==> src/rtl/axis_cmd_sequencer_if.sv <==
// axis_cmd_sequencer_if: host command stream plus the batch instruction/parameter bus to the BRAM load/unload block.
interface axis_cmd_sequencer_if;
  logic [63:0] cmd_tdata;
  logic        cmd_tvalid;
  logic        cmd_tready;
  logic [7:0]  Instruction_code;
  logic [4:0]  wr_bram_start;
  logic [4:0]  wr_bram_end;
  logic [15:0] wr_addr_start;
  logic [15:0] wr_addr_count;
  logic [2:0]  rd_bram_start;
  logic [2:0]  rd_bram_end;
  logic [15:0] rd_addr_start;
  logic [15:0] rd_addr_count;
  logic        write_done;
  logic        read_done;
  modport master (
    input  cmd_tdata, cmd_tvalid, write_done, read_done,
    output cmd_tready, Instruction_code, wr_bram_start, wr_bram_end, wr_addr_start, wr_addr_count,
    output rd_bram_start, rd_bram_end, rd_addr_start, rd_addr_count
  );
  modport slave (
    output cmd_tdata, cmd_tvalid, write_done, read_done,
    input  cmd_tready, Instruction_code, wr_bram_start, wr_bram_end, wr_addr_start, wr_addr_count,
    input  rd_bram_start, rd_bram_end, rd_addr_start, rd_addr_count
  );
endinterface

==> src/rtl/axis_cmd_sequencer.sv <==
// axis_cmd_sequencer: queues host batch commands and issues them one at a time to the BRAM load/unload block.
module axis_cmd_sequencer #(
  parameter int CMD_DEPTH      = 8,
  parameter int GAP_CYCLES     = 2,
  parameter int TIMEOUT_CYCLES = 65535
) (
  input  logic                       aclk,
  input  logic                       areset,
  axis_cmd_sequencer_if.master       bus,
  input  logic                       clear_err,
  output logic                       busy,
  output logic [$clog2(CMD_DEPTH):0] cmd_count,
  output logic                       cmd_done,
  output logic                       err_invalid,
  output logic                       err_timeout
);
  localparam int AW = $clog2(CMD_DEPTH);
  localparam int GW = $clog2(GAP_CYCLES + 1);
  localparam int TW = $clog2(TIMEOUT_CYCLES + 2);
  typedef enum logic [2:0] {IDLE, CHECK, WAIT, GAP, ERROR} state_e;
  state_e state_q, state_d;
  logic [49:0] fifo_q [CMD_DEPTH];
  logic [49:0] cmd_q, cmd_d;
  logic [AW-1:0] wp_q, rp_q;
  logic [AW:0] cnt_q;
  logic [GW-1:0] gap_q, gap_d;
  logic [TW-1:0] tmo_q, tmo_d;
  logic [7:0] ic_q, ic_d;
  logic [4:0] wbs_q, wbs_d, wbe_q, wbe_d;
  logic [2:0] rbs_q, rbs_d, rbe_q, rbe_d;
  logic [15:0] was_q, was_d, wac_q, wac_d, ras_q, ras_d, rac_q, rac_d;
  logic done_q, done_d, einv_q, einv_d, etmo_q, etmo_d;
  logic empty, push, pop, is_wr, is_rd, ok, hit, tmo_hit;
  logic [7:0] op;
  logic [4:0] bs, be;
  logic [15:0] ast, acn;
  logic unused_bits;
  assign unused_bits = ^{bus.cmd_tdata[55:53], bus.cmd_tdata[47:45], bus.cmd_tdata[39:32]};
  assign empty = cnt_q == '0;
  assign bus.cmd_tready = !areset && cnt_q != (AW+1)'(CMD_DEPTH);
  assign push = bus.cmd_tvalid && bus.cmd_tready;
  assign pop = state_q == IDLE && !empty;
  // cmd_q keeps the command for its whole life, so decode also selects which done to wait for
  assign {op, bs, be, ast, acn} = cmd_q;
  assign is_wr = op == 8'h01;
  assign is_rd = op == 8'h02;
  assign ok = be >= bs && (is_wr ? be <= 5'd15 : is_rd && be <= 5'd7 && bs <= 5'd7);
  assign hit = is_wr ? bus.write_done : bus.read_done;
  assign tmo_hit = TIMEOUT_CYCLES != 0 && tmo_q == TW'(TIMEOUT_CYCLES - 1);
  assign bus.Instruction_code = ic_q;
  assign bus.wr_bram_start = wbs_q;
  assign bus.wr_bram_end = wbe_q;
  assign bus.wr_addr_start = was_q;
  assign bus.wr_addr_count = wac_q;
  assign bus.rd_bram_start = rbs_q;
  assign bus.rd_bram_end = rbe_q;
  assign bus.rd_addr_start = ras_q;
  assign bus.rd_addr_count = rac_q;
  assign busy = state_q != IDLE || !empty;
  assign cmd_count = cnt_q;
  assign cmd_done = done_q;
  assign err_invalid = einv_q;
  assign err_timeout = etmo_q;
  always_comb begin
    state_d = state_q;
    cmd_d = cmd_q;
    ic_d = ic_q;
    {wbs_d, wbe_d, was_d, wac_d} = {wbs_q, wbe_q, was_q, wac_q};
    {rbs_d, rbe_d, ras_d, rac_d} = {rbs_q, rbe_q, ras_q, rac_q};
    done_d = 1'b0;
    einv_d = einv_q && !clear_err;
    etmo_d = etmo_q;
    gap_d = '0;
    tmo_d = '0;
    case (state_q)
      IDLE: if (!empty) begin
        cmd_d = fifo_q[rp_q];
        state_d = CHECK;
      end
      CHECK: if (!ok || acn == '0) begin
        einv_d = einv_d || !ok;
        done_d = 1'b1;
        state_d = GAP;
      end else begin
        ic_d = op;
        if (is_wr) {wbs_d, wbe_d, was_d, wac_d} = {bs, be, ast, acn};
        else {rbs_d, rbe_d, ras_d, rac_d} = {bs[2:0], be[2:0], ast, acn};
        state_d = WAIT;
      end
      WAIT: begin
        tmo_d = tmo_q + TW'(1);
        if (hit) begin
          ic_d = 8'h00;
          done_d = 1'b1;
          state_d = GAP;
        end else if (tmo_hit) begin
          ic_d = 8'h00;
          etmo_d = 1'b1;
          state_d = ERROR;
        end
      end
      GAP: begin
        gap_d = gap_q + GW'(1);
        state_d = gap_q == GW'(GAP_CYCLES - 1) ? IDLE : GAP;
      end
      ERROR: if (clear_err) begin
        etmo_d = 1'b0;
        state_d = IDLE;
      end
      default: state_d = IDLE;
    endcase
  end
  always_ff @(posedge aclk) begin
    if (areset) begin
      state_q <= IDLE;
      cmd_q <= '0;
      wp_q <= '0;
      rp_q <= '0;
      cnt_q <= '0;
      gap_q <= '0;
      tmo_q <= '0;
      ic_q <= '0;
      {wbs_q, wbe_q, was_q, wac_q} <= '0;
      {rbs_q, rbe_q, ras_q, rac_q} <= '0;
      {done_q, einv_q, etmo_q} <= '0;
    end else begin
      if (push) fifo_q[wp_q] <= {bus.cmd_tdata[63:56], bus.cmd_tdata[52:48], bus.cmd_tdata[44:40], bus.cmd_tdata[31:0]};
      wp_q <= wp_q + AW'(push);
      rp_q <= rp_q + AW'(pop);
      cnt_q <= cnt_q + (AW+1)'(push) - (AW+1)'(pop);
      state_q <= state_d;
      cmd_q <= cmd_d;
      gap_q <= gap_d;
      tmo_q <= tmo_d;
      ic_q <= ic_d;
      {wbs_q, wbe_q, was_q, wac_q} <= {wbs_d, wbe_d, was_d, wac_d};
      {rbs_q, rbe_q, ras_q, rac_q} <= {rbs_d, rbe_d, ras_d, rac_d};
      {done_q, einv_q, etmo_q} <= {done_d, einv_d, etmo_d};
    end
  end
endmodule
==> src/flat_wrapper.sv <==
// flat-port wrapper written by rule: the top's interface ports become plain ports
module axis_cmd_sequencer_flat 
#(
  parameter int CMD_DEPTH      = 8,
  parameter int GAP_CYCLES     = 2,
  parameter int TIMEOUT_CYCLES = 65535
)
  (aclk, areset, clear_err, busy, cmd_count, cmd_done, err_invalid, err_timeout, bus_cmd_tdata, bus_cmd_tvalid, bus_write_done, bus_read_done, bus_cmd_tready, bus_Instruction_code, bus_wr_bram_start, bus_wr_bram_end, bus_wr_addr_start, bus_wr_addr_count, bus_rd_bram_start, bus_rd_bram_end, bus_rd_addr_start, bus_rd_addr_count);
  axis_cmd_sequencer_if bus_i ();
  input  logic aclk;
  input  logic areset;
  input  logic clear_err;
  output logic busy;
  output logic [$clog2(CMD_DEPTH):0] cmd_count;
  output logic cmd_done;
  output logic err_invalid;
  output logic err_timeout;
  input wire logic [$bits(bus_i.cmd_tdata)-1:0] bus_cmd_tdata;
  input wire logic [$bits(bus_i.cmd_tvalid)-1:0] bus_cmd_tvalid;
  input wire logic [$bits(bus_i.write_done)-1:0] bus_write_done;
  input wire logic [$bits(bus_i.read_done)-1:0] bus_read_done;
  output wire logic [$bits(bus_i.cmd_tready)-1:0] bus_cmd_tready;
  output wire logic [$bits(bus_i.Instruction_code)-1:0] bus_Instruction_code;
  output wire logic [$bits(bus_i.wr_bram_start)-1:0] bus_wr_bram_start;
  output wire logic [$bits(bus_i.wr_bram_end)-1:0] bus_wr_bram_end;
  output wire logic [$bits(bus_i.wr_addr_start)-1:0] bus_wr_addr_start;
  output wire logic [$bits(bus_i.wr_addr_count)-1:0] bus_wr_addr_count;
  output wire logic [$bits(bus_i.rd_bram_start)-1:0] bus_rd_bram_start;
  output wire logic [$bits(bus_i.rd_bram_end)-1:0] bus_rd_bram_end;
  output wire logic [$bits(bus_i.rd_addr_start)-1:0] bus_rd_addr_start;
  output wire logic [$bits(bus_i.rd_addr_count)-1:0] bus_rd_addr_count;
  assign bus_i.cmd_tdata = bus_cmd_tdata;
  assign bus_i.cmd_tvalid = bus_cmd_tvalid;
  assign bus_i.write_done = bus_write_done;
  assign bus_i.read_done = bus_read_done;
  assign bus_cmd_tready = bus_i.cmd_tready;
  assign bus_Instruction_code = bus_i.Instruction_code;
  assign bus_wr_bram_start = bus_i.wr_bram_start;
  assign bus_wr_bram_end = bus_i.wr_bram_end;
  assign bus_wr_addr_start = bus_i.wr_addr_start;
  assign bus_wr_addr_count = bus_i.wr_addr_count;
  assign bus_rd_bram_start = bus_i.rd_bram_start;
  assign bus_rd_bram_end = bus_i.rd_bram_end;
  assign bus_rd_addr_start = bus_i.rd_addr_start;
  assign bus_rd_addr_count = bus_i.rd_addr_count;
  axis_cmd_sequencer #(.CMD_DEPTH(CMD_DEPTH), .GAP_CYCLES(GAP_CYCLES), .TIMEOUT_CYCLES(TIMEOUT_CYCLES)) u_core (.aclk(aclk), .areset(areset), .bus(bus_i), .clear_err(clear_err), .busy(busy), .cmd_count(cmd_count), .cmd_done(cmd_done), .err_invalid(err_invalid), .err_timeout(err_timeout));
endmodule
==> config.mk <==
export PLATFORM = asap7
export DESIGN_NAME = axis_cmd_sequencer_flat
export DESIGN_NICKNAME = d
export VERILOG_FILES = /design/src/rtl/axis_cmd_sequencer_if.sv /design/src/rtl/axis_cmd_sequencer.sv /design/src/flat_wrapper.sv
export SDC_FILE = /design/constraint.sdc
export NUM_CORES = 1
export LEC_CHECK = 0
export BUFFER_PORTS_ARGS = -buffer_cell BUFx2_ASAP7_75t_R
export CORE_MARGIN = 1.5
export CORE_UTILIZATION = 34
export CORNER = BC
export CTS_BUF_LIST = BUFx16f_ASAP7_75t_R
export CTS_CLUSTER_DIAMETER = 15
export DETAILED_ROUTE_END_ITERATION = 16
export GPL_TIMING_DRIVEN = 1
export PLACE_DENSITY = 0.63
export SLEW_MARGIN = 20
export SYNTH_ARGS = -nofsm -noshare
export SYNTH_HDL_FRONTEND = slang
export SYNTH_SLANG_ARGS = --single-unit
export TNS_END_PERCENT = 20
==> constraint.sdc <==
# times in ps, capacitances in fF
create_clock -name aclk -period 320 [get_ports aclk]
set_clock_uncertainty 10 [all_clocks]
set_input_delay 0 -clock aclk [delete_from_list [all_inputs] [get_ports aclk]]
set_output_delay 0 -clock aclk [all_outputs]
set_load 1 [all_outputs]
* Yosys cells after proc, flatten, opt, wreduce, memory -nomap -nowiden *
Memories as Yosys holds them, arrays and structs flattened. A register that Yosys moved wholly into a read port is not among the register bits.
Cells that the tools add are included.

operators by class
  add/sub/neg operators = 6
  multiply operators = 0
  div/mod/pow operators = 0
  magnitude comparators = 4
  equal/unequal tests = 15
  shift operators = 0
  mux-type cells = 25
  bitwise logic cells = 5
  reductions and logical operators = 28

operators by type and width
  cell                                                                              number
  8-bit 2-to-1 mux                                                                  3
  17-bit by 1-bit adder with 17-bit output, second input constant                   1
  17-bit by 16-bit == test with 1-bit output, second input constant                 1
  16-bit logical NOT                                                                1
  8-bit one-hot mux with 2 select lines                                             1
  3-bit one-hot mux with 5 select lines                                             1
  1-bit 2-to-1 mux                                                                  13
  3-bit 2-to-1 mux                                                                  4
  3-bit AND reduction                                                               4
  5-bit by 3-bit less-or-equal comparator with 1-bit output, second input constant  2
  8-bit by 1-bit == test with 1-bit output, second input constant                   1
  8-bit by 2-bit == test with 1-bit output, second input constant                   1
  2-bit != test, second input constant                                              4
  1-bit logical AND                                                                 7
  3-bit by 1-bit adder with 3-bit output                                            2
  3-bit by 2-bit == test with 1-bit output, second input constant                   2
  5-bit greater-or-equal comparator                                                 1
  5-bit by 4-bit less-or-equal comparator with 1-bit output, second input constant  1
  1-bit NOT                                                                         5
  4-bit by 1-bit adder with 4-bit output                                            1
  1-bit logical NOT                                                                 4
  4-bit logical NOT                                                                 1
  4-bit != test, second input constant                                              1
  1-bit one-hot mux with 2 select lines                                             2
  15 further kinds                                                                  19

storage, ports and cells
  register bits = 123
  bits in latches = 0
  bits in writable memories = 400
  bits in read-only memories = 0
  output and inout bits = 97
  memories kept = 1

memory list
  memory         depth  bits a word  read ports  clocked after Yosys merged registers in  wr ports  line                      text
  u_core.fifo_q  8      50           1           1                                        1         axis_cmd_sequencer.sv:22  logic [49:0] fifo_q [CMD_DEPTH];

* Depth between registers and ports, before layout *
Gate-level depths: netlist (run 1).

  depth in word-level cells = 9
  mapped depth = 10

* Worst setup path before layout (run 1) *
Ideal clock, no wire load.

  path kind = reg2reg
  start point = register u_core.state_q[1]
  end point = register u_core.cnt_q[2], in the netlist u_core.cmd_count[2]
  data arrival time = 226.2 ps
  setup slack = 68.8 ps
  cell stages (with the launch flop) = 10
  clock period less this slack = 251.2 ps
  cells stage by stage = DFFHQNx1 > AND3x1 > BUFx2 > AND3x1 > BUFx2 > OAI21x1 > FAx1 > XNOR2x2 > XNOR2x2 > AND2x2

on the way
  cells in the longest elaborated chain, start to end = 3

ends and longest elaborated chain
  item                                         line                       text
  start: declaration                           axis_cmd_sequencer.sv:21   state_e state_q, state_d;
  start signal: assignment                     axis_cmd_sequencer.sv:131  state_q <= state_d;
  3-bit logical NOT                            axis_cmd_sequencer.sv:42   assign pop = state_q == IDLE && !empty;
  1-bit logical AND                            axis_cmd_sequencer.sv:42
  4-bit by 1-bit subtractor with 4-bit output  axis_cmd_sequencer.sv:130  cnt_q <= cnt_q + (AW+1)'(push) - (AW+1)'(pop);
  end signal: assignment                       axis_cmd_sequencer.sv:130
  end: declaration                             axis_cmd_sequencer.sv:25   logic [AW:0] cnt_q;

Every way passes these cells.
A chain may end at the register's enable or synchronous reset.

* Worst setup path after layout (run 1) *
  start point = register u_core.cnt_q[1], in the netlist u_core.cmd_count[1]
  end point = memory u_core.fifo_q[4][24]

on the way
  cells in the longest elaborated chain, start to end = 6

ends and longest elaborated chain
  item                                    line                       text
  4-bit != test                           axis_cmd_sequencer.sv:40   assign bus.cmd_tready = !areset && cnt_q != (AW+1)'(CMD_DEPTH);
  1-bit logical AND                       axis_cmd_sequencer.sv:40
  1-bit logical AND                       axis_cmd_sequencer.sv:41   assign push = bus.cmd_tvalid && bus.cmd_tready;
  1-bit 2-to-1 mux                        axis_cmd_sequencer.sv:127  if (push) fifo_q[wp_q] <= {bus.cmd_tdata[63:56], bus.cmd_tdata[52:48], bus.cmd_tdata[44:40], bus.cmd_tdata[31: ...
  1-bit 2-to-1 mux                        axis_cmd_sequencer.sv:114  if (areset) begin
  1-bit 2-to-1 mux (implied by the code)  axis_cmd_sequencer.sv:127
  end: declaration                        axis_cmd_sequencer.sv:22

Every way passes these cells.

==> results of run 1 <==
## per-layer routing
layer | share of wire [%] | vias up | GRT usage [%]
M1 | - | 10780 | -
M2 | 46 | 14380 | 18.30
M3 | 46 | 983 | 13.57
M4 | 6.8 | 125 | 1.049
M5 | 1.7 | 0 | 0.9303
M6 | 0 | 0 | 0
M7 | 0 | - | 0
## report_power, final
| group | switching [uW] | leakage (uW) | internal [uW] |
|---|---|---|---|
| combinational | 1420 | 0.191 | 1360 |
| sequential | 298 | 0.0832 | 3340 |
| clock | 999 | 0.0122 | 1010 |
| total | 2720 | 0.287 | 5710 |
## cell usage in the layout (no fill, tap or decap), drive strengths merged, types with 5 or more instances in the layout
cell type  instances
AND2              16
NOR2             402
AO21             453
AOI21             21
OR2                9
OAI21              8
AND3              35
INV              383
OR3              114
OA31              62
XNOR2              5
NAND2            221
BUF              640
AND4              74
AO31              18
OA21              67
OA211            261
OR4               23
DFFHQN           573
## cells in the mapped netlist, types with 2 or more instances
library cell and n:
BUFx2 182, BUFx12f 19, AO31x2 18, NAND2x1 221
AND2x2 15, OR5x1 3, OR4x1 23, AND3x4 2
AND4x1 74, AO21x1 263, OAI21x1 8, OR3x1 114
AOI21x1 21, INVx1 363, AO21x2 190, XOR2x2 3
MAJx2 2, BUFx3 43, NOR3x1 2, NOR2x1 402
OA211x2 261, OR2x2 9, AO221x1 2, OA21x2 67
AND3x1 32, OA31x2 62, BUFx6f 5, DFFHQNx1 573
XNOR2x2 5, AND5x1 3
## repair_timing
| action | CTS | global route |
|---|---|---|
| hold endpoints to repair | 507 | 0 |
| hold buffers | 370 | 0 |
| setup endpoints to repair | 0 | 0 |
| resized for setup | 0 | 0 |
## how the worst max path moves through the flow
| stage | from | end | slack, ps | cells after the start |
|---|---|---|---|---|
| 6_report | u_core.cmd_count[1] | u_core.fifo_q[4][24] | 22 | 9 |
| 5_1_grt | u_core.cmd_count[1] | u_core.fifo_q[4][28] | 12 | 9 |
| 4_1_cts | u_core.cmd_count[1] | u_core.fifo_q[4][24] | 25 | 9 |
| 3_5_place_dp | u_core.cmd_count[1] | u_core.fifo_q[4][32] | 38 | 7 |
| 3_3_place_gp | u_core.cmd_count[1] | u_core.fifo_q[4][24] | 40 | 7 |
| 2_1_floorplan | u_core.state_q[1] | u_core.cmd_count[2] | 69 | 9 |
## state kept, by name, summed over array words and instances (netlist names), 3 cells and up
| register | flops |
|---|---|
| u_core.bus.Instruction_code | 8 |
| u_core.bus.rd_addr_count | 16 |
| u_core.bus.rd_addr_start | 16 |
| u_core.bus.rd_bram_end | 3 |
| u_core.bus.rd_bram_start | 3 |
| u_core.bus.wr_addr_count | 16 |
| u_core.bus.wr_addr_start | 16 |
| u_core.bus.wr_bram_end | 5 |
| u_core.bus.wr_bram_start | 5 |
| u_core.cmd_count | 4 |
| u_core.cmd_q | 50 |
| u_core.fifo_q | 400 |
| u_core.rp_q | 3 |
| u_core.state_q | 3 |
| u_core.tmo_q | 17 |
| u_core.wp_q | 3 |
## kinds of logic (layout without fill, tap and decap cells)
family / Yosys count / after routing / synth area share [%]
compound gates: 895 / 895 / 26.03
xor+xnor: 8 / 8 / 0.3288
fa+ha+maj: 3 / 3 / 0.1196
buf+inv: 613 / 1024 / 9.913
flops: 573 / 573 / 42.82
simple gates: 903 / 903 / 20.79
## worst min-delay path: stages
cell,delay [ps]
BUFx2,11
BUFx2,13
BUFx2,13
BUFx2,12
BUFx2,12
BUFx2,18
AO21x1,17
## metrics by stage
stage	area, um^2	instances
2_1_floorplan	390.2	2995
3_3_place_gp	398.0	3295
3_5_place_dp	398.0	3295
4_1_cts	437.6	3719
5_1_grt	437.6	3719
6_report	437.6	3719
## layout make-up
| class | count | area [um^2] |
|---|---|---|
| Clock inverter | 20 | 1.720 |
| Inverter | 364 | 15.97 |
| Clock buffer | 34 | 10.91 |
| Timing Repair Buffer | 606 | 48.03 |
| Fill cell | 5510 | 705.1 |
| Multi-Input combinational cell | 1809 | 184.7 |
| Sequential cell | 573 | 167.1 |
| Tap cell | 313 | 9.127 |
==> flow_metrics.py, run 1 <==
metrics = {
    "route": {
        "drt.antenna.violating_nets": 0,
        "wl_m3_um": 3706,
        "drtPass1Iterations": 6,
        "wl_per_cell_um": 2.189,
        "drt_iter0_drc": 670,
        "vias": 26260,
        "drt-total-wl_um": 8141,
        "drc": 0,
        "dr_wl_m4_um": 553,
        "wl_m2_um": 3739,
        "via_per_inst": 7.061,
    },
    "sta": {
        "hold_viol": 0,
        "fmax_mhz": 3358,
        "setup_viol": 0,
        "slew_headroom_pct": 51.38,
        "hold_ws_ps": 5.762,
        "finalCriticalPeriod_ps": 297.8,
        "finalSetupTns_ps": 0,
        "period_share_pct": 93.06,
        "drv_slew": 0,
        "setup_slack_ps": 22.19,
        "rsz0062_at_grt": "no",
        "worst_pin_slew_ps": 155.6,
    },
    "setup_path": {
        "cp-start-kind": "flip-flop",
        "endpoint_kind": "flip-flop",
        "crit_top_cell": "BUFx2",
        "reg2reg_from": "u_core.cmd_count[1]",
        "path_cells": "AND3x4 -> AOI211x1 -> BUFx2 -> BUFx3 -> AND4x2 -> BUFx6f -> NOR2x1 -> AO21x1 -> BUFx2",
        "crit_buf_inv": 4,
        "crit_family": "buffers and inverters",
        "required_ps": 371,
        "cpPeakStageDelay_ps": 48,
        "r2r_setup_slack_ps": 22,
        "crit_slowest_cell": "DFFHQNx1",
        "cp_max_fo": 38,
        "critPathKind": "reg -> reg",
        "r2r-end": "u_core.fifo_q[4][24]",
        "reg2reg_depth": 9,
        "worstPathArrival_ps": 349,
    },
    "logic_synthesis": {
        "synthFlopType": "DFFHQNx1",
        "synth_top_cells_by_area": "DFFHQNx1 43%, NOR2x1 9.0%, OA211x2 7.8%",
        "ys_seq_elements": 573,
        "syn_nets": 3066,
        "synth_largest_area_cell": "DFFHQNx1",
        "syn_inst": 2995,
        "async_flop_share_pct": 0,
        "synth_warnings": 1,
        "synth_top_area_share_pct": 42.82,
        "syn_avg_cell_area_um2": 0.1303,
        "ys_seq_area_share_pct": 42.82,
        "synth_cell_types": 38,
        "synth_area_um2": 390.2,
    },
    "pwr": {
        "vdd_drop_max_mv": 9.178,
        "finalPower_uw": 8429,
        "leakagePower_uw": 0.2868,
        "power_density_nw_per_um2": 19260,
    },
    "layout": {
        "diodes": 0,
        "fin_util_pct": 38.29,
        "drive_above_1_share_pct": 38.52,
        "syn2layout_area_growth_pct": 12.14,
        "fin_nets": 3455,
    },
    "clocking": {
        "post_cts.repair.setup_buffers": 0,
        "tritoncts": "done",
        "cts_sinks": 573,
        "cts_root_buffer": "BUFx16f",
        "clk_latency_ps": 70,
        "htreeDepth": 1,
        "cts.path.max_buffers": 3,
        "clk_pin_slew_ps": 15,
        "numCtsBuffers": 30,
    },
    "floorplan": {
        "die_w_um": 36.88,
        "start_util_pct": 34.15,
        "dieArea_um2": 1360,
        "fp-row-count": 125,
        "io_pins": 167,
        "die_y_um": 36.88,
        "core_um2": 1143,
    },
    "status": {
        "status": "complete, no violations",
    },
    "placed_design": {
        "dp_hpwl_um": 5180,
        "port_buffers": 152,
        "place_ws_ps": 38.02,
        "place_congestion": 0.5314,
    },
    "grt": {
        "grt_max_degree": 102,
        "grt_usage_pct": 6.969,
        "grt-ovfl-total": 0,
        "grt_pass1_vias": 23100,
        "grt_pass1_wl_um": 12470,
    },
    "min_path": {
        "min_from": "bus_cmd_tdata[44]",
        "min_path_type": "in -> reg",
        "worstHoldEndpoint": "u_core.fifo_q[6][36]",
        "hold_path_depth": 7,
    },
    "run": {
        "cap_viol_max_count": 0,
    },
}
Power figures use the tool's default switching activity.
==> inputs of run 2 (changes only) <==
--- a/config.mk
+++ b/config.mk
@@ -9,7 +9,7 @@
 export CORE_MARGIN = 1.5
 export CORE_UTILIZATION = 34
 export CORNER = BC
-export CTS_BUF_LIST = BUFx16f_ASAP7_75t_R
+export CTS_BUF_LIST = BUFx8_ASAP7_75t_R
 export CTS_CLUSTER_DIAMETER = 15
 export DETAILED_ROUTE_END_ITERATION = 16
 export GPL_TIMING_DRIVEN = 1
==> flow_metrics.py, run 2 (synthesis results as in run 1) <==
metrics = {
    "sta": {
        "period_share_pct": 93.71,
        "setup_viol": 0,
        "slew_headroom_pct": 51.40,
        "fmax_mhz": 3335,
        "finalSetupTns_ps": 0,
        "drv_slew": 0,
        "rsz0062_at_grt": "no",
        "finalCriticalPeriod_ps": 299.9,
        "worst_pin_slew_ps": 155.5,
        "hold_viol": 0,
    },
    "grt": {
        "grt_usage_pct": 7.093,
        "grt_max_degree": 102,
        "grt_pass1_vias": 23290,
        "grt-ovfl-total": 0,
        "grt_pass1_wl_um": 12560,
    },
    "clocking": {
        "ctsResizeCount": 0,
        "htreeDepth": 3,
        "cts.path.max_buffers": 3,
        "cts_sinks": 573,
        "post_cts.repair.setup_buffers": 0,
        "cts_root_buffer": "BUFx8",
        "tritoncts": "done",
        "clk_pin_slew_ps": 12,
        "hold_buffers": 344,
        "clk_latency_ps": 68,
        "numCtsBuffers": 69,
    },
    "min_path": {
        "min_path_type": "in -> reg",
    },
    "layout": {
        "fin_nets": 3468,
        "syn2layout_area_growth_pct": 12.27,
        "drive_above_1_share_pct": 38.24,
        "layout_common_cells": "571 x DFFHQNx1, 496 x BUFx2, 402 x NOR2x1, 388 x INVx1, 263 x AO21x1",
        "reg_top3": "u_core.fifo_q x400, u_core.cmd_q x50, u_core.tmo_q x17",
        "regMostFlops": "u_core.fifo_q",
        "largest_register_ffs": 400,
        "mostFrequentLayoutCell": "DFFHQNx1",
        "fillers": 5579,
        "diodes": 0,
        "fin_util_pct": 38.34,
    },
    "floorplan": {
        "io_pins": 167,
        "fp-row-count": 125,
        "die_y_um": 36.88,
        "start_util_pct": 34.15,
        "dieArea_um2": 1360,
        "core_um2": 1143,
        "die_w_um": 36.88,
    },
    "placed_design": {
        "dp_hpwl_um": 5180,
        "port_buffers": 152,
        "place_congestion": 0.5314,
    },
    "pwr": {
        "vdd_drop_max_mv": 8.069,
        "leakagePower_uw": 0.2860,
        "power_density_nw_per_um2": 19420,
    },
    "setup_path": {
        "cp-start-kind": "flip-flop",
        "critPathKind": "reg -> reg",
        "required_ps": 372,
        "cp_max_fo": 38,
        "endpoint_kind": "flip-flop",
        "worstPathArrival_ps": 352,
    },
    "status": {
        "status": "complete, no violations",
    },
    "route": {
        "drc": 0,
        "vias": 26360,
        "drtPass1Iterations": 4,
        "drt-total-wl_um": 8235,
        "drt.antenna.violating_nets": 0,
        "dr_wl_m4_um": 597,
        "wl_m3_um": 3726,
        "wl_m2_um": 3726,
        "drt_iter0_drc": 648,
        "wl_per_cell_um": 2.198,
        "via_per_inst": 7.036,
    },
    "run": {
        "cap_viol_max_count": 0,
    },
}
run 2: cell types whose count changed in the layout (fill, tap and decap cells not counted), sizes merged:
| cell | change |
|---|---|
| BUF | +18 |
| CKINVDC | -1 |
| INV | +11 |
run 2: layer usage:
metal,part of all wire [%],GRT usage [%],vias up
M7,0,0,-
M6,0,0,0
M5,2.2,1.324,0
M4,7.2,1.507,172
M3,45,13.47,1013
M2,45,18.30,14360
M1,-,-,10820
run 2: path summary, 6_finish.rpt:
check / from / to / slack, ps / depth (start not counted)
worst max-delay path: u_core.cmd_count[1] / u_core.fifo_q[4][28] / 20 / 8
worst min-delay path: areset / u_core.bus.wr_addr_count[7] / 5 / 6
worst max register to register: u_core.cmd_count[1] / u_core.fifo_q[4][28] / 20 / 8
worst min register to register: u_core.bus.wr_bram_end[4] / u_core.bus.wr_bram_end[4] / 26 / 1
run 2: area by class of cell:
cell class	instances	area, um^2	area share, %
Clock inverter	30	1.385	0.3162
Inverter	364	15.97	3.644
Multi-Input combinational cell	1809	184.7	42.16
Tap cell	313	9.127	2.083
Sequential cell	573	167.1	38.15
Clock buffer	78	13.65	3.115
Timing Repair Buffer	580	46.13	10.53
run 2: worst max-delay path, cell delays in order, from the launching register on:
cell	delay (ps)
DFFHQNx1	47
AND3x4	27
AOI211x1	35
BUFx3	27
AND4x2	49
BUFx6f	31
NOR2x1	14
AO21x1	17
BUFx2	13
run 2: power breakdown:
part	internal, uW	switching (uW)	leakage, uW
clock network	1120	961	0.0124
logic	1360	1420	0.190
registers	3350	297	0.0832
total	5830	2680	0.286
run 2: per-stage QoR:
stage          instances  power, uW  worst slack, ps  hold WS (ps)  cell area [um^2]
6_report            3747       8508            20.13         4.542             438.1
5_1_grt             3747       8774            13.06         1.958             438.1
4_1_cts             3747       8536            24.44       0.05372             438.1
3_5_place_dp        3295       6368            38.02         13.83             398.0
3_3_place_gp        3295       6358            39.59         14.16             398.0
2_1_floorplan       2995       6042            68.78        -6.421             390.2
==> inputs of run 3 (changes only) <==
--- a/config.mk
+++ b/config.mk
@@ -18,4 +18,3 @@
 export SYNTH_ARGS = -nofsm -noshare
 export SYNTH_HDL_FRONTEND = slang
 export SYNTH_SLANG_ARGS = --single-unit
-export TNS_END_PERCENT = 20
==> constraint.sdc (replaced) <==
# times in ps, capacitances in fF
create_clock -name aclk -period 372 [get_ports aclk]
set_clock_uncertainty 10 [all_clocks]
set_input_delay 0 -clock aclk [delete_from_list [all_inputs] [get_ports aclk]]
set_output_delay 0 -clock aclk [all_outputs]
set_load 1 [all_outputs]
==> flow_metrics.py, run 3 (synthesis results as in run 1) <==
metrics = {
    "status": {
        "status": "complete, no violations",
    },
    "route": {
        "drc": 0,
        "dr_wl_m4_um": 566,
        "wl_per_cell_um": 2.209,
        "drt-total-wl_um": 8248,
        "wl_m3_um": 3686,
        "drt.antenna.violating_nets": 0,
        "vias": 26430,
        "drt_iter0_drc": 620,
        "via_per_inst": 7.079,
        "drtPass1Iterations": 4,
        "wl_m2_um": 3802,
    },
    "run": {
        "cap_viol_max_count": 0,
    },
    "layout": {
        "regMostFlops": "u_core.fifo_q",
        "mostFrequentLayoutCell": "DFFHQNx1",
        "syn2layout_area_growth_pct": 12.07,
        "diodes": 0,
        "largest_register_ffs": 400,
        "reg_top3": "u_core.fifo_q x400, u_core.cmd_q x50, u_core.tmo_q x17",
        "drive_above_1_share_pct": 38.23,
        "layout_common_cells": "571 x DFFHQNx1, 490 x BUFx2, 402 x NOR2x1, 380 x INVx1, 263 x AO21x1",
        "fin_nets": 3458,
    },
    "grt": {
        "use_m4_pct": 1.305,
        "grt_max_degree": 89,
        "grt_pass1_vias": 23400,
        "grt_usage_pct": 7.104,
        "grt_util_m2_pct": 18.64,
        "busiest_layer": "M2",
        "grt_pass1_wl_um": 12600,
        "grt-ovfl-total": 0,
        "grt_use_m3_pct": 13.30,
    },
    "clocking": {
        "cts.path.max_buffers": 3,
        "cts_root_buffer": "BUFx8",
        "htreeDepth": 3,
        "tritoncts": "done",
        "cts_sinks": 573,
        "clk_latency_ps": 68,
        "ctsResizeCount": 0,
        "numCtsBuffers": 70,
        "clk_pin_slew_ps": 11,
    },
    "min_path": {
        "min_path_type": "in -> reg",
    },
    "floorplan": {
        "dieArea_um2": 1360,
        "start_util_pct": 34.15,
        "io_pins": 167,
        "core_um2": 1143,
        "die_w_um": 36.88,
        "die_y_um": 36.88,
        "fp-row-count": 125,
    },
    "pwr": {
        "vdd_drop_max_mv": 4.709,
        "power_density_nw_per_um2": 16850,
        "leakagePower_uw": 0.2848,
    },
    "setup_path": {
        "endpoint_kind": "flip-flop",
        "required_ps": 425,
        "crit_slowest_cell": "DFFHQNx1",
        "path_cells": "AND3x4 -> AOI211x1 -> BUFx2 -> AND2x4 -> AND3x2 -> BUFx3 -> NOR2x1 -> AO21x2",
        "cp_max_fo": 22,
        "r2r_setup_slack_ps": 61,
        "cpPeakStageDelay_ps": 55,
        "cp-start-kind": "flip-flop",
        "critPathKind": "reg -> reg",
        "worstPathArrival_ps": 363,
    },
    "sta": {
        "hold_ws_ps": 6.061,
        "hold_viol": 0,
        "rsz0062_at_grt": "no",
        "finalCriticalPeriod_ps": 310.7,
        "fmax_mhz": 3218,
        "setup_viol": 0,
        "worst_pin_slew_ps": 167.7,
        "period_share_pct": 83.53,
        "drv_slew": 0,
        "finalSetupTns_ps": 0,
        "slew_headroom_pct": 47.58,
    },
    "placed_design": {
        "port_buffers": 152,
        "dp_hpwl_um": 5199,
        "place_congestion": 0.5379,
    },
}
run 3: cell count changes in the layout (fill, tap and decap cells not counted), sizes merged:
cell | previous run | this run
BUF | 658 | 652
INV | 394 | 387
run 3: layout make-up:
class,instances,area [um^2]
multi-input combinational,1809,184.7
timing repair buffer,569,44.73
sequential,573,167.1
tap,313,9.127
fill,5594,705.4
clock buffer,83,14.52
inverter,364,15.97
clock inverter,23,1.094
run 3: power breakdown:
group / internal (uW) / switching [uW] / leakage, uW
clock: 1020 / 828 / 0.0131
combinational: 1160 / 1220 / 0.189
sequential: 2880 / 266 / 0.0832
run 3: metal layers:
metal / up-vias / share of wire [%]
M1: 10790 / -
M2: 14460 / 46
M3: 1002 / 45
M4: 175 / 6.9
M5: 0 / 2.3
M6: 0 / 0
M7: - / 0
run 3: final timing paths:
path	startpoint	to	cells after the start
max reg2reg	u_core.cmd_count[0]	u_core.fifo_q[5][42]	8
min	bus_cmd_tdata[52]	u_core.fifo_q[0][41]	7
min reg2reg	u_core.bus.wr_bram_end[4]	u_core.bus.wr_bram_end[4]	1
max	u_core.cmd_count[0]	u_core.fifo_q[5][42]	8
run 3: stage by stage:
| stage | total power, uW | instance area (um^2) | setup slack [ps] | util (%) | cells |
|---|---|---|---|---|---|
| after floorplan | 5198 | 390.2 | 120.8 | - | 2995 |
| after global placement | 5470 | 397.0 | 78.64 | 34.74 | 3290 |
| after detailed placement | 5479 | 397.0 | 75.31 | 34.74 | 3290 |
| after CTS | 7390 | 437.3 | 62.90 | 38.27 | 3734 |
| after global routing | 7594 | 437.3 | 49.93 | 38.27 | 3734 |
| final | 7370 | 437.3 | 61.25 | 38.27 | 3734 |
run 3: timing repair:
item / CTS / global route
setup endpoints to repair: 0 / 0
hold buffers: 338 / 0
setup buffers: 0 / 0
endpoints found under the hold margin: 440 / 0
run 3: worst max-delay path, delay by kind of cell, from the launching register on:
kind | cells | cell delay [ps]
buffers and inverters | 2 | 67
and+or+nand+nor | 4 | 108
DFF | 1 | 55
AOI/OAI and AO/OA | 2 | 46
